--- config.mk ---
export PLATFORM = asap7
export DESIGN_NAME = gbe_tx_overflow_guard
export DESIGN_NICKNAME = d
export VERILOG_FILES = /design/src/rtl/gbe_tx_overflow_guard.sv
export SDC_FILE = /design/constraint.sdc
export NUM_CORES = 1
export LEC_CHECK = 0
export BUFFER_PORTS_ARGS = -buffer_cell BUFx2_ASAP7_75t_R
export CAP_MARGIN = 20
export CORE_ASPECT_RATIO = 1.1
export CORE_UTILIZATION = 50
export CORNER = TC
export DETAILED_ROUTE_END_ITERATION = 8
export PLACE_DENSITY = 0.75
export SLEW_MARGIN = 20
export SYNTH_ARGS = -nofsm -noshare
export SYNTH_HDL_FRONTEND = slang
export SYNTH_SLANG_ARGS = --single-unit
--- constraint.sdc ---
# times in ps, capacitances in fF
create_clock -name user_clk -period 440 [get_ports user_clk]
set_input_delay 22 -clock user_clk [delete_from_list [all_inputs] [get_ports user_clk]]
set_output_delay 22 -clock user_clk [all_outputs]
set_load 2 [all_outputs]
--- src/rtl/gbe_tx_overflow_guard.sv ---
// 10GbE TX guard: drops frames on afull/overflow, counts events for mux_gbe_over.
// Optional `GBE_GUARD_EOF_INSERT_EN: close a frame truncated by overflow with out_eof.
module gbe_tx_overflow_guard #(
    parameter int DATA_WIDTH = 64,
    parameter bit AFULL_DROP = 1'b1
) (
    input  logic                  user_clk,
    input  logic                  user_rst,
    input  logic [DATA_WIDTH-1:0] in_data,
    input  logic                  in_valid,
    input  logic                  in_eof,
    input  logic                  gbe_tx_afull,
    input  logic                  gbe_tx_overflow,
    input  logic                  sw_clr,
    output logic [DATA_WIDTH-1:0] out_data,
    output logic                  out_valid,
    output logic                  out_eof,
    output logic [31:0]           status_word
);

    typedef enum logic [1:0] {
        IDLE  = 2'b00,
        FRAME = 2'b01,
        DROP  = 2'b10
    } state_t;

    state_t r_state;
    state_t w_state_nxt;

    logic                  w_pass;
    logic                  w_drop_inc;
    logic                  w_afull_blk;
    logic                  w_ovf_rise;
    logic                  w_clr_rise;
    logic                  r_ovf_d;
    logic                  r_clr_d;
    logic [15:0]           r_drop_cnt;
    logic [11:0]           r_ovf_cnt;
    logic                  r_sticky_afull;
    logic                  r_sticky_ovf;
    logic [DATA_WIDTH-1:0] r_out_data;
    logic                  r_out_valid;
    logic                  r_out_eof;
    logic [31:0]           r_status;

    assign w_afull_blk = AFULL_DROP && gbe_tx_afull;
    assign w_ovf_rise  = gbe_tx_overflow & ~r_ovf_d;
    assign w_clr_rise  = sw_clr & ~r_clr_d;

    always_ff @(posedge user_clk or posedge user_rst) begin
        if (user_rst) begin
            r_state <= IDLE;
        end else begin
            r_state <= w_state_nxt;
        end
    end

    // Overflow in FRAME outranks in_valid: the current word is never passed.
    always_comb begin
        w_state_nxt = r_state;
        w_pass      = 1'b0;
        w_drop_inc  = 1'b0;
        case (r_state)
            IDLE: begin
                if (in_valid) begin
                    if (w_afull_blk) begin
                        if (in_eof) w_drop_inc = 1'b1;
                        else        w_state_nxt = DROP;
                    end else begin
                        w_pass = 1'b1;
                        if (!in_eof) w_state_nxt = FRAME;
                    end
                end
            end
            FRAME: begin
                if (gbe_tx_overflow) begin
                    if (in_valid && in_eof) begin
                        w_drop_inc  = 1'b1;
                        w_state_nxt = IDLE;
                    end else begin
                        w_state_nxt = DROP;
                    end
                end else if (in_valid) begin
                    w_pass = 1'b1;
                    if (in_eof) w_state_nxt = IDLE;
                end
            end
            DROP: begin
                if (in_valid && in_eof) begin
                    w_drop_inc  = 1'b1;
                    w_state_nxt = IDLE;
                end
            end
            default: w_state_nxt = IDLE;
        endcase
    end

    always_ff @(posedge user_clk or posedge user_rst) begin
        if (user_rst) begin
            r_out_data  <= '0;
            r_out_valid <= 1'b0;
            r_out_eof   <= 1'b0;
        end else begin
`ifdef GBE_GUARD_EOF_INSERT_EN
            if (r_state == FRAME && gbe_tx_overflow) begin
                r_out_valid <= 1'b1;
                r_out_eof   <= 1'b1;
                if (in_valid) r_out_data <= in_data;
            end else
`endif
            if (w_pass) begin
                r_out_data  <= in_data;
                r_out_valid <= 1'b1;
                r_out_eof   <= in_eof;
            end else begin
                r_out_valid <= 1'b0;
                r_out_eof   <= 1'b0;
            end
        end
    end

    // A clear coinciding with an event restarts counting from that event.
    always_ff @(posedge user_clk or posedge user_rst) begin
        if (user_rst) begin
            r_ovf_d        <= 1'b0;
            r_clr_d        <= 1'b0;
            r_drop_cnt     <= '0;
            r_ovf_cnt      <= '0;
            r_sticky_afull <= 1'b0;
            r_sticky_ovf   <= 1'b0;
        end else begin
            r_ovf_d <= gbe_tx_overflow;
            r_clr_d <= sw_clr;
            if (w_clr_rise) begin
                r_drop_cnt     <= {15'd0, w_drop_inc};
                r_ovf_cnt      <= {11'd0, w_ovf_rise};
                r_sticky_afull <= gbe_tx_afull;
                r_sticky_ovf   <= gbe_tx_overflow;
            end else begin
                if (w_drop_inc && r_drop_cnt != 16'hFFFF)
                    r_drop_cnt <= r_drop_cnt + 16'd1;
                if (w_ovf_rise && r_ovf_cnt != 12'hFFF)
                    r_ovf_cnt <= r_ovf_cnt + 12'd1;
                r_sticky_afull <= r_sticky_afull | gbe_tx_afull;
                r_sticky_ovf   <= r_sticky_ovf | gbe_tx_overflow;
            end
        end
    end

    always_ff @(posedge user_clk or posedge user_rst) begin
        if (user_rst) begin
            r_status <= '0;
        end else begin
            r_status <= {r_drop_cnt, r_ovf_cnt, r_sticky_afull,
                         r_sticky_ovf, r_state};
        end
    end

    assign out_data    = r_out_data;
    assign out_valid   = r_out_valid;
    assign out_eof     = r_out_eof;
    assign status_word = r_status;

endmodule
==> impl_metrics.toml, run 1 <==
[status]
status = "finished, violations left"
failed_checks = "negative hold slack"

[timing]
final-hold-violation-count = 3
rsz0062_at_grt = "false"
postLayoutSetupSlackWorst_ps = 91.7
finalHoldWorstSlack_ps = -1.79
slew-limit-headroom = 0.333
final_max_slew_violation_count = 0
total_negative_slack_ps = 0
worst_max_slew_pin_slew_ps = 213
period_minus_slack_ps = 348
fmax_mhz = 2870
finClkSkew_ps = 5.50
post-route-period-util = 0.792
setup_viol = 0

[yosys]
syn_inst = 525
yosysSeqAreaShare = 0.615
synthesis.yosys.warnings = 1
synth_cell_type_count = 27
prevailing_post_synth_register_cell = "DFFASRHQNx1"
synth.largest_area_cell = "DFFASRHQNx1"
yosys-top-cells-count = "135 x INVx1, 132 x DFFASRHQNx1, 67 x OA21x2, 66 x OR2x2, 16 x OR3x1"
fraction_of_synthesis_flops_using_an_asynchronous_set_or_reset_pin = 1.00
average_cell_area_after_synthesis_sq_um = 0.155
mappedNetlistArea_sq_um = 81.3
synthMostInstantiatedCell = "INVx1"
synth.top_cells.by_area = "DFFASRHQNx1 62%, OA21x2 8.4%, INVx1 7.3%"
synth-seq-cells = 132
yosysTopAreaCellShare = 0.615

[floorplanning]
ios = 169
die-height_um = 15.4
row_count = 49
die_width_um = 14.2
die_area_sq_um = 218
initial_utilization = 0.508
design.core.area_sq_um = 160

[global_routing]
grt_pass1_vias = 6078
global_route_wire_length_before_repair_um = 2910
globalRouteOverflowTotal = 0
grt_start_max_net_pins = 68
track_usage = 0.106

[critical_path]
critical-path-top-cell-by-count = "OR3x1"
critical_path.cell_chain = "OR4x1 > OR3x1 > OAI21x1 > OR3x1 > AND3x1"
criticalPathCategory = "flip-flop to flip-flop"
worst-endpoint-arrival_ps = 410
critical-path-top-delay-family = "simple AND/OR/NAND/NOR gates"
setup.reg_to_reg.worst_slack_ps = 92
worst-path-stages = 5
critical_path_peak_fanout = 19
crit_start = "r_drop_cnt[1]$_DFFE_PP0P_"
worst_path_max_delay_cell = "OAI21x1"
r2r.worst_path.cells = 5
timing.rr.end = "r_drop_cnt[9]$_DFFE_PP0P_"
critical_path.reg2reg.startpoint = "r_drop_cnt[1]$_DFFE_PP0P_"
worst-endpoint-required_ps = 502
worstSetupStartpointType = "flip-flop"
critical_path.endpoint_type = "flip-flop"
timing.critical_path.slowest_cell_delay_ps = 75
cp.buffers_inverters = 0

[worst_hold_path]
worst_hold_path_type = "input port to async pin"

[place]
number_of_port_buffers = 168
post-dp-hpwl_um = 1160
gp_congestion = 0.588
place_worst_setup_slack_ps = 94.6

[detailed_routing]
dr.first_iter.drc_count = 146
viasPerCell = 5.91
antenna_left = 0
drt-pass1-iter-count = 3
drc = 0
wirelength_um = 1850
detailroute.via_count = 6397
post_drt_wl_per_cell_um = 1.71

[power_and_ir_drop]
pwr-share-comb = 0.283
powerDensity_nw_per_um2 = 8640
post-layout-total-power_mw = 1.01
net-switching-power_mw = 0.294
power.leakage_nw = 84.4
fraction_of_power_consumed_by_sequential_logic = 0.379
intPower_mw = 0.714
netSwitchingFraction = 0.292
clock_power_share = 0.338
power.ir.vdd_worst_mv = 2.90

[clocking]
ctsLongestPathBuffers = 2
postCtsSetupBuffers = 0
h-tree-depth = 4
worstSkewPairLatency_ps = 83
num_cts_buffers = 17
cts.root.buffer_cell = "BUFx4"
cts.reportedPaths.clkPinSlew_ps = 14
cts_tree = "done"
cts_num_sinks = 132

[cells_and_area]
final.fill_count = 735
share_of_cells_above_drive_strength_1 = 0.516
synthToLayoutAreaGrowth_pct = 43.3
antenna-diode-count = 0
finish.net_count = 1044

[run]
drv.max_cap_violation_count = 0
==> through the flow <==
stage,area [sq um],cells,util,hold WS (ps)
floorplan,87.0,656,-,11.6
global placement,101,907,0.632,30.0
detailed placement,101,907,0.632,30.2
CTS,117,1082,0.728,0.737
global route,117,1082,0.728,1.72
finish,117,1082,0.728,-1.79
==> logic make-up (layout without fill, tap and decap cells) <==
group | after synthesis | in the layout | share of synthesized area
AO/OA/AOI/OAI | 99 | 99 | 0.128
XOR/XNOR | 6 | 6 | 0.0118
other | 1 | 132 | 0.000538
flip-flops | 132 | 132 | 0.615
AND/OR/NAND/NOR | 134 | 134 | 0.153
buffers and inverters | 153 | 481 | 0.0907
==> how the worst max path moves through the flow <==
stage / end / slack [ps]
2_1_floorplan: out_data[0]$_DFFE_PP0P_ / 62
3_3_place_gp: r_drop_cnt[6]$_DFFE_PP0P_ / 103
3_5_place_dp: r_drop_cnt[6]$_DFFE_PP0P_ / 95
4_1_cts: r_drop_cnt[6]$_DFFE_PP0P_ / 97
5_1_grt: r_drop_cnt[6]$_DFFE_PP0P_ / 84
6_report: r_drop_cnt[9]$_DFFE_PP0P_ / 92
==> cell type report <==
type                            count  area (sq um)  share of cell area
Clock buffer                       27          4.64              0.0398
Clock inverter                      3         0.219             0.00188
Inverter                          135          5.95              0.0511
Multi-Input combinational cell    239          23.9               0.205
Sequential cell                   132          50.0               0.429
Tap cell                           98          2.86              0.0245
Tie cell                          132          5.77              0.0495
Timing Repair Buffer              316          23.2               0.199
==> what timing repair did <==
item | in CTS | in global routing
hold endpoints to repair | 142 | 0
resized for setup | 0 | 0
hold buffers | 145 | 0
==> cells in the final DEF (no fill, tap or decap), types with 2 or more instances in the layout <==
cell         count
AND2x2          10
AND3x1          10
AO21x1           7
AOI21x1          5
BUFx10          18
BUFx2          318
BUFx3            2
BUFx8            4
DFFASRHQNx1    132
INVx1          133
INVx3            4
NAND2x1          6
NOR2x1           4
NOR3x1           5
OA211x2          6
OA21x2          67
OAI21x1         13
OR2x2           66
OR3x1           16
OR4x1            8
OR4x2            3
OR5x1            2
TIEHIx1        132
XNOR2x2          6
==> flip-flops by register name, summed over array words and instances, names as in the netlist <==
| name | count |
|---|---|
| out_valid | 1 |
| r_sticky_afull | 1 |
| r_clr_d | 1 |
| status_word | 32 |
| out_data | 64 |
| r_drop_cnt | 16 |
| out_eof | 1 |
| r_state | 2 |
| r_sticky_ovf | 1 |
| r_ovf_d | 1 |
| r_ovf_cnt | 12 |
==> worst reg2reg max path, delay by kind of cell (launching register included) <==
family | cells | stage delay, ps
AOI/OAI and AO/OA | 1 | 75
DFF | 1 | 75
and+or+nand+nor | 4 | 179
==> power groups by stage <==
stage | logic, mW | registers (mW) | clock network (mW)
detailed placement | 0.259 | 0.388 | 0
global route | 0.298 | 0.385 | 0.357
finish | 0.285 | 0.382 | 0.340
global placement | 0.257 | 0.387 | 0
floorplan | 0.171 | 0.386 | 0
CTS | 0.283 | 0.382 | 0.344
==> metal layers <==
layer	vias up	wire (um)	part of all wire	global-route usage
M7	-	0	0	0
M6	0	0	0	0
M5	2	84	0.045	0.0340
M4	106	253	0.14	0.0397
M3	537	952	0.51	0.228
M2	3385	558	0.30	0.219
M1	2367	-	-	-
(Power assumes the default switching activity.)
==> run 2, diff against run 1 <==
--- a/config.mk
+++ b/config.mk
@@ -5,13 +5,14 @@
 export SDC_FILE = /design/constraint.sdc
 export NUM_CORES = 1
 export LEC_CHECK = 0
+export ABC_AREA = 1
 export BUFFER_PORTS_ARGS = -buffer_cell BUFx2_ASAP7_75t_R
 export CAP_MARGIN = 20
 export CORE_ASPECT_RATIO = 1.1
 export CORE_UTILIZATION = 50
 export CORNER = TC
 export DETAILED_ROUTE_END_ITERATION = 8
-export PLACE_DENSITY = 0.75
+export PLACE_DENSITY = 0.74
 export SLEW_MARGIN = 20
 export SYNTH_ARGS = -nofsm -noshare
 export SYNTH_HDL_FRONTEND = slang
==> constraint.sdc (replaced) <==
# times in ps, capacitances in fF
create_clock -name user_clk -period 350 [get_ports user_clk]
set_input_delay 17.5 -clock user_clk [delete_from_list [all_inputs] [get_ports user_clk]]
set_output_delay 17.5 -clock user_clk [all_outputs]
set_load 2 [all_outputs]
==> run 2 against run 1 <==
Compared with the run above:
- the run now ends clean
- synthesized cell count increased by 18%
- clock power is 39% higher
- critical path type unchanged
- non-clock buffer count is 71 higher
- first-iteration DRC count grew 46%
- largest cell class unchanged
==> impl_metrics.toml, run 2 <==
[cells_and_area]
finish.net_count = 1212
antenna-diode-count = 0
layout.cells.most_common = "BUFx2"
utilization_after_layout = 0.744
synthToLayoutAreaGrowth_pct = 45.2
layout.cell_area.non_filler_sq_um = 131
share_of_cells_above_drive_strength_1 = 0.395
largest_reg_flops = 64
final_cell_mix = "380 x BUFx2, 139 x INVx1, 132 x DFFASRHQNx1, 132 x TIEHIx1, 106 x NOR2x1"
final.fill_count = 836

[floorplanning]
die_width_um = 14.8
die_area_sq_um = 237
die-height_um = 16.1
design.core.area_sq_um = 175
initial_utilization = 0.512
ios = 169
row_count = 51

[detailed_routing]
viasPerCell = 5.64
drc = 0
antenna_left = 0
post_drt_wl_per_cell_um = 1.65
detailroute.via_count = 7073
drt-pass1-iter-count = 4
dr.first_iter.drc_count = 213
wirelength_um = 2070

[yosys]
synthMostInstantiatedCell = "INVx1"
yosys-top-cells-count = "140 x INVx1, 132 x DFFASRHQNx1, 106 x NOR2x1, 72 x AO21x1, 63 x NAND2x1"
synth_comb_area_leader = "simple AND/OR/NAND/NOR gates"
fraction_of_synthesis_flops_using_an_asynchronous_set_or_reset_pin = 1.00
syn_inst = 622
synthSimpleGateAreaFrac = 0.201
synthAdderAreaFrac = 0
post_synth_xor_area_fraction = 0.0214
yosysTopAreaCellShare = 0.557
synthesis.yosys.warnings = 1
synth.top_cells.by_area = "DFFASRHQNx1 56%, NOR2x1 10%, AO21x1 7.0%"
synth.largest_area_cell = "DFFASRHQNx1"
synth-seq-cells = 132
mappedNetlistArea_sq_um = 89.9
prevailing_post_synth_register_cell = "DFFASRHQNx1"
average_cell_area_after_synthesis_sq_um = 0.145
area_fraction_in_compound_gates_after_synthesis = 0.126
yosysSeqAreaShare = 0.557
synth_cell_type_count = 27

[timing]
rsz0062_at_grt = "false"
slew-limit-headroom = 0.432
fmax_mhz = 2930
post-route-period-util = 0.976
worst_max_slew_pin_slew_ps = 182
total_negative_slack_ps = 0
finClkSkew_ps = 5.44
final-hold-violation-count = 0
final_max_slew_violation_count = 0
period_minus_slack_ps = 341
finalHoldWorstSlack_ps = 5.85
setup_viol = 0

[worst_hold_path]
hold_critical_path_endpoint = "out_data[38]$_DFFE_PP0P_"
worst_hold_path_type = "input port to flip-flop"
number_of_cells_on_the_worst_hold_path = 5
worst_hold_startpoint = "in_data[38]"

[power_and_ir_drop]
power.ir.vdd_worst_mv = 4.31
fraction_of_power_consumed_by_sequential_logic = 0.339
netSwitchingFraction = 0.345
power.leakage_nw = 89.2
clock_power_share = 0.243
powerDensity_nw_per_um2 = 14800
net-switching-power_mw = 0.669
pwr-share-comb = 0.418
intPower_mw = 1.27

[critical_path]
timing.rr.end = "out_data[48]$_DFFE_PP0P_"
timing.critical_path.slowest_cell_delay_ps = 81
critical-path-top-delay-family = "simple AND/OR/NAND/NOR gates"
critical_path.reg2reg.startpoint = "r_state[0]$_DFFE_PP0P_"
worst_path_max_delay_cell = "DFFASRHQNx1"
critical_path_peak_fanout = 69
critical_path.cell_chain = "NOR2x1 > INVx1 > OAI21x1 > AND3x1 > BUFx6f > NOR2x1 > AO21x1 > BUFx2"
critical-path-top-cell-by-count = "NOR2x1"
worstSetupStartpointType = "flip-flop"
criticalPathCategory = "flip-flop to flip-flop"
r2r.worst_path.cells = 8
worst-endpoint-required_ps = 425
worst-endpoint-arrival_ps = 417
setup.reg_to_reg.worst_slack_ps = 9
cp.buffers_inverters = 3
critical_path.endpoint_type = "flip-flop"

[clocking]
postCtsSetupBuffers = 0
cts.reportedPaths.clkPinSlew_ps = 15
cts.root.buffer_cell = "BUFx4"
cts_num_sinks = 132
num_cts_buffers = 17
h-tree-depth = 4
ctsLongestPathBuffers = 2
cts_tree = "done"
worstSkewPairLatency_ps = 83

[run]
drv.max_cap_violation_count = 0

[place]
post-dp-hpwl_um = 1240
number_of_port_buffers = 168
gp_congestion = 0.556
placed_area_sq_um = 110

[status]
status = "finished, final reports clean"

[global_routing]
global_route_wire_length_before_repair_um = 3280
grt_start_max_net_pins = 70
grt_pass1_vias = 6836
globalRouteOverflowTotal = 0
track_usage = 0.108
## run 2: changes by cell type after synthesis, moves of 6 or more
cell | previous run | this run
AO21x1 | 7 | 72
AOI21x1 | 5 | 17
BUFx2 | 15 | 7
BUFx6f | 2 | 8
NAND2x1 | 6 | 63
NOR2x1 | 4 | 106
OA211x2 | 6 | 0
OA21x2 | 67 | 1
OR2x2 | 66 | 0
OR3x1 | 16 | 6
OR4x1 | 8 | 0
XNOR2x2 | 6 | 0
XOR2x2 | 0 | 12
## run 2: worst max-delay path by stage
stage / startpoint / end / slack (ps) / depth (start not counted)
floorplan: r_drop_cnt[0]$_DFFE_PP0P_ / r_drop_cnt[10]$_DFFE_PP0P_ / 85 / 8
finish: r_state[0]$_DFFE_PP0P_ / out_data[48]$_DFFE_PP0P_ / 9 / 8
detailed placement: r_state[0]$_DFFE_PP0P_ / out_data[51]$_DFFE_PP0P_ / 55 / 7
global route: r_state[0]$_DFFE_PP0P_ / out_data[48]$_DFFE_PP0P_ / 7 / 8
global placement: r_state[0]$_DFFE_PP0P_ / out_data[48]$_DFFE_PP0P_ / 64 / 7
CTS: r_state[0]$_DFFE_PP0P_ / out_data[51]$_DFFE_PP0P_ / 35 / 8
## run 2: area by class of cell
cell class / instances / area, sq um / share of cell area
sequential: 132 / 50.0 / 0.383
multi-input combinational: 325 / 31.3 / 0.240
timing repair buffer: 387 / 28.5 / 0.218
inverter: 146 / 6.53 / 0.0500
tie: 132 / 5.77 / 0.0442
clock buffer: 26 / 4.99 / 0.0382
tap: 102 / 2.97 / 0.0228
clock inverter: 5 / 0.394 / 0.00302
## run 2: worst register-to-register path, delay by kind of cell (launching register included)
| kind | cells | stage delay (ps) |
|---|---|---|
| DFF | 1 | 81 |
| and+or+nand+nor | 3 | 128 |
| buffers and inverters | 3 | 84 |
| AOI/OAI and AO/OA | 2 | 42 |
## run 2: cells by family (layout without fill, tap and decap cells)
kind of cell | Yosys count | count (layout)
xor+xnor | 12 | 12
flops | 132 | 132
buf+inv | 164 | 564
other cells | 1 | 132
simple gates | 200 | 200
compound gates | 113 | 113
## run 2: metal layers
layer	global-route usage	wire length, um	up-vias
M4	0.0341	248	101
M2	0.231	691	3747
M1	-	-	2750
M3	0.225	1040	473
M5	0.0372	86	2
M7	0	0	-
M6	0	1	0
## run 2: power by group through the flow
stage               logic (mW)  clock network (mW)  registers, mW
CTS                      0.789               0.475          0.651
finish                   0.810               0.471          0.656
global route             0.845               0.490          0.663
floorplan                0.467                   0          0.645
detailed placement       0.626                   0          0.659
global placement         0.620                   0          0.657
## run 2: stage by stage
| stage | cells | setup slack, ps | power, mW |
|---|---|---|---|
| 2_1_floorplan | 753 | 85.2 | 1.11 |
| 3_5_place_dp | 1013 | 55.5 | 1.28 |
| 6_report | 1255 | 8.52 | 1.94 |
| 4_1_cts | 1254 | 35.1 | 1.92 |
| 3_3_place_gp | 1013 | 63.5 | 1.28 |
| 5_1_grt | 1255 | 6.77 | 2.00 |
## run 2: what timing repair did
action                                 4_1_cts  5_1_grt
gates resized for setup                      0        0
endpoints found under the hold margin      138        5
hold buffers                               210        1
==> run 3, diff against run 2 <==
--- a/config.mk
+++ b/config.mk
@@ -5,14 +5,14 @@
 export SDC_FILE = /design/constraint.sdc
 export NUM_CORES = 1
 export LEC_CHECK = 0
-export ABC_AREA = 1
 export BUFFER_PORTS_ARGS = -buffer_cell BUFx2_ASAP7_75t_R
 export CAP_MARGIN = 20
-export CORE_ASPECT_RATIO = 1.1
+export CORE_ASPECT_RATIO = 1.2
 export CORE_UTILIZATION = 50
 export CORNER = TC
 export DETAILED_ROUTE_END_ITERATION = 8
-export PLACE_DENSITY = 0.74
+export PLACE_DENSITY = 0.75
+export REMOVE_ABC_BUFFERS = 1
 export SLEW_MARGIN = 20
 export SYNTH_ARGS = -nofsm -noshare
 export SYNTH_HDL_FRONTEND = slang
==> run 3 against run 2 <==
Compared with the run above:
- global-route usage is 0.20 points lower
- final area is 9.5% lower
- hold slack lost 1.4 ps
- sequential share of layout area is 4.0 points higher
- combinational power is 55% lower
- power fell by 32%
- count of clock-buffer cells in the layout grew 2
- first-iteration DRC count shrank 35%
- final cell count down 13%
- critical endpoint is now r_drop_cnt[6]$_DFFE_PP0P_
==> impl_metrics.toml, run 3 (synthesized netlist as in run 1, its figures left out) <==
[critical_path]
critical_path.cell_chain = "OR4x1 > OR3x1 > OAI21x1 > BUFx3 > OR3x1 > AND3x1"
critical_path.endpoint_type = "flip-flop"
worst-endpoint-arrival_ps = 378
setup.reg_to_reg.worst_slack_ps = 33
worst-endpoint-required_ps = 411
timing.rr.end = "r_drop_cnt[6]$_DFFE_PP0P_"
timing.critical_path.slowest_cell_delay_ps = 77
worst_path_max_delay_cell = "DFFASRHQNx1"
worstSetupStartpointType = "flip-flop"
critical-path-top-delay-family = "simple AND/OR/NAND/NOR gates"
criticalPathCategory = "flip-flop to flip-flop"
critical_path_peak_fanout = 19
critical_path.reg2reg.startpoint = "r_drop_cnt[0]$_DFFE_PP0P_"
cp.buffers_inverters = 1
critical-path-top-cell-by-count = "OR3x1"
crit_start = "r_drop_cnt[0]$_DFFE_PP0P_"
r2r.worst_path.cells = 6

[timing]
final-hold-violation-count = 0
finClkSkew_ps = 5.07
final_max_slew_violation_count = 0
period_minus_slack_ps = 317
setup_viol = 0
fmax_mhz = 3150
slew-limit-headroom = 0.591
rsz0062_at_grt = "false"
post-route-period-util = 0.906
worst_max_slew_pin_slew_ps = 131
total_negative_slack_ps = 0

[place]
post-dp-hpwl_um = 1210
placed_area_sq_um = 102
number_of_port_buffers = 168
gp_congestion = 0.591

[detailed_routing]
antenna_left = 0
post_drt_wl_per_cell_um = 1.69
wirelength_um = 1860
viasPerCell = 5.87
detailroute.via_count = 6435
drt-pass1-iter-count = 4
drc = 0
dr.first_iter.drc_count = 138

[global_routing]
global_route_wire_length_before_repair_um = 2950
gr-max-usage-layer = "M3"
grt_util_m3 = 0.219
grt_util_m2 = 0.216
grt_start_max_net_pins = 66
groute.layer.m4.usage = 0.0367
grt_pass1_vias = 6216
globalRouteOverflowTotal = 0
track_usage = 0.106

[power_and_ir_drop]
power.ir.vdd_worst_mv = 4.57
powerDensity_nw_per_um2 = 11200
post-layout-total-power_mw = 1.32
power.leakage_nw = 86.8

[floorplanning]
ios = 169
row_count = 51
design.core.area_sq_um = 160
die-height_um = 16.0
die_width_um = 13.6
initial_utilization = 0.509
die_area_sq_um = 218

[cells_and_area]
largest_reg_flops = 64
synthToLayoutAreaGrowth_pct = 45.3
layout.cell_area.non_filler_sq_um = 118
layout.cells.most_common = "BUFx2"
antenna-diode-count = 0
finish.net_count = 1053
final_cell_mix = "320 x BUFx2, 133 x INVx1, 132 x DFFASRHQNx1, 132 x TIEHIx1, 67 x OA21x2"
share_of_cells_above_drive_strength_1 = 0.522

[clocking]
cts_tree = "done"
cts.root.buffer_cell = "BUFx4"
cts.reportedPaths.clkPinSlew_ps = 15
cts_num_sinks = 132
worstSkewPairLatency_ps = 82
h-tree-depth = 4
ctsLongestPathBuffers = 2
num_cts_buffers = 17

[status]
status = "finished, final reports clean"

[run]
drv.max_cap_violation_count = 0

[worst_hold_path]
worst_hold_path_type = "input port to async pin"
-- run 3: through the flow --
stage / util / std cells / hold slack [ps] / setup slack (ps)
after floorplan: - / 638 / 7.12 / -235
after global placement: 0.637 / 916 / 25.8 / 43.4
after detailed placement: 0.637 / 916 / 26.1 / 36.7
after CTS: 0.739 / 1097 / 4.61 / 35.0
after global routing: 0.739 / 1097 / 2.51 / 24.6
final: 0.739 / 1097 / 4.45 / 33.0
-- run 3: metal layers --
metal	routed length [um]	part of all wire
M7	0	0
M6	0	0
M5	110	0.059
M4	235	0.13
M3	942	0.51
M2	570	0.31
-- run 3: how the worst max path moves through the flow --
stage                     slack, ps                         to  cells past startpoint
after floorplan                -235    out_data[0]$_DFFE_PP0P_                      5
after global placement           43  r_drop_cnt[6]$_DFFE_PP0P_                      6
after detailed placement         37  r_drop_cnt[6]$_DFFE_PP0P_                      6
after CTS                        35  r_drop_cnt[6]$_DFFE_PP0P_                      6
after global routing             25  r_drop_cnt[6]$_DFFE_PP0P_                      6
final                            33  r_drop_cnt[6]$_DFFE_PP0P_                      6
-- run 3: worst register-to-register path, stage delays in order (launching register included) --
cell and delay (ps):
DFFASRHQNx1 77, OR4x1 65, OR3x1 42, OAI21x1 14, BUFx3 40, OR3x1 32
AND3x1 27
-- run 3: area by class of cell --
| cell class | instances | area (sq um) |
|---|---|---|
| fill | 723 | 41.7 |
| tap | 102 | 2.97 |
| clock buffer | 28 | 5.16 |
| tie | 132 | 5.77 |
| sequential | 132 | 50.0 |
| timing repair buffer | 325 | 24.0 |
| clock inverter | 4 | 0.335 |
| inverter | 135 | 5.96 |
| multi-input combinational | 239 | 23.9 |
-- run 3: what timing repair did --
action / 4_1_cts / 5_1_grt
gates resized for setup: 0 / 0
hold buffers: 149 / 0
endpoints found under the hold margin: 143 / 0
setup buffers: 0 / 0
-- run 3: where the power goes --
group,switching (mW),internal (mW)
registers,0.0266,0.453
logic,0.183,0.180
clock network,0.173,0.303
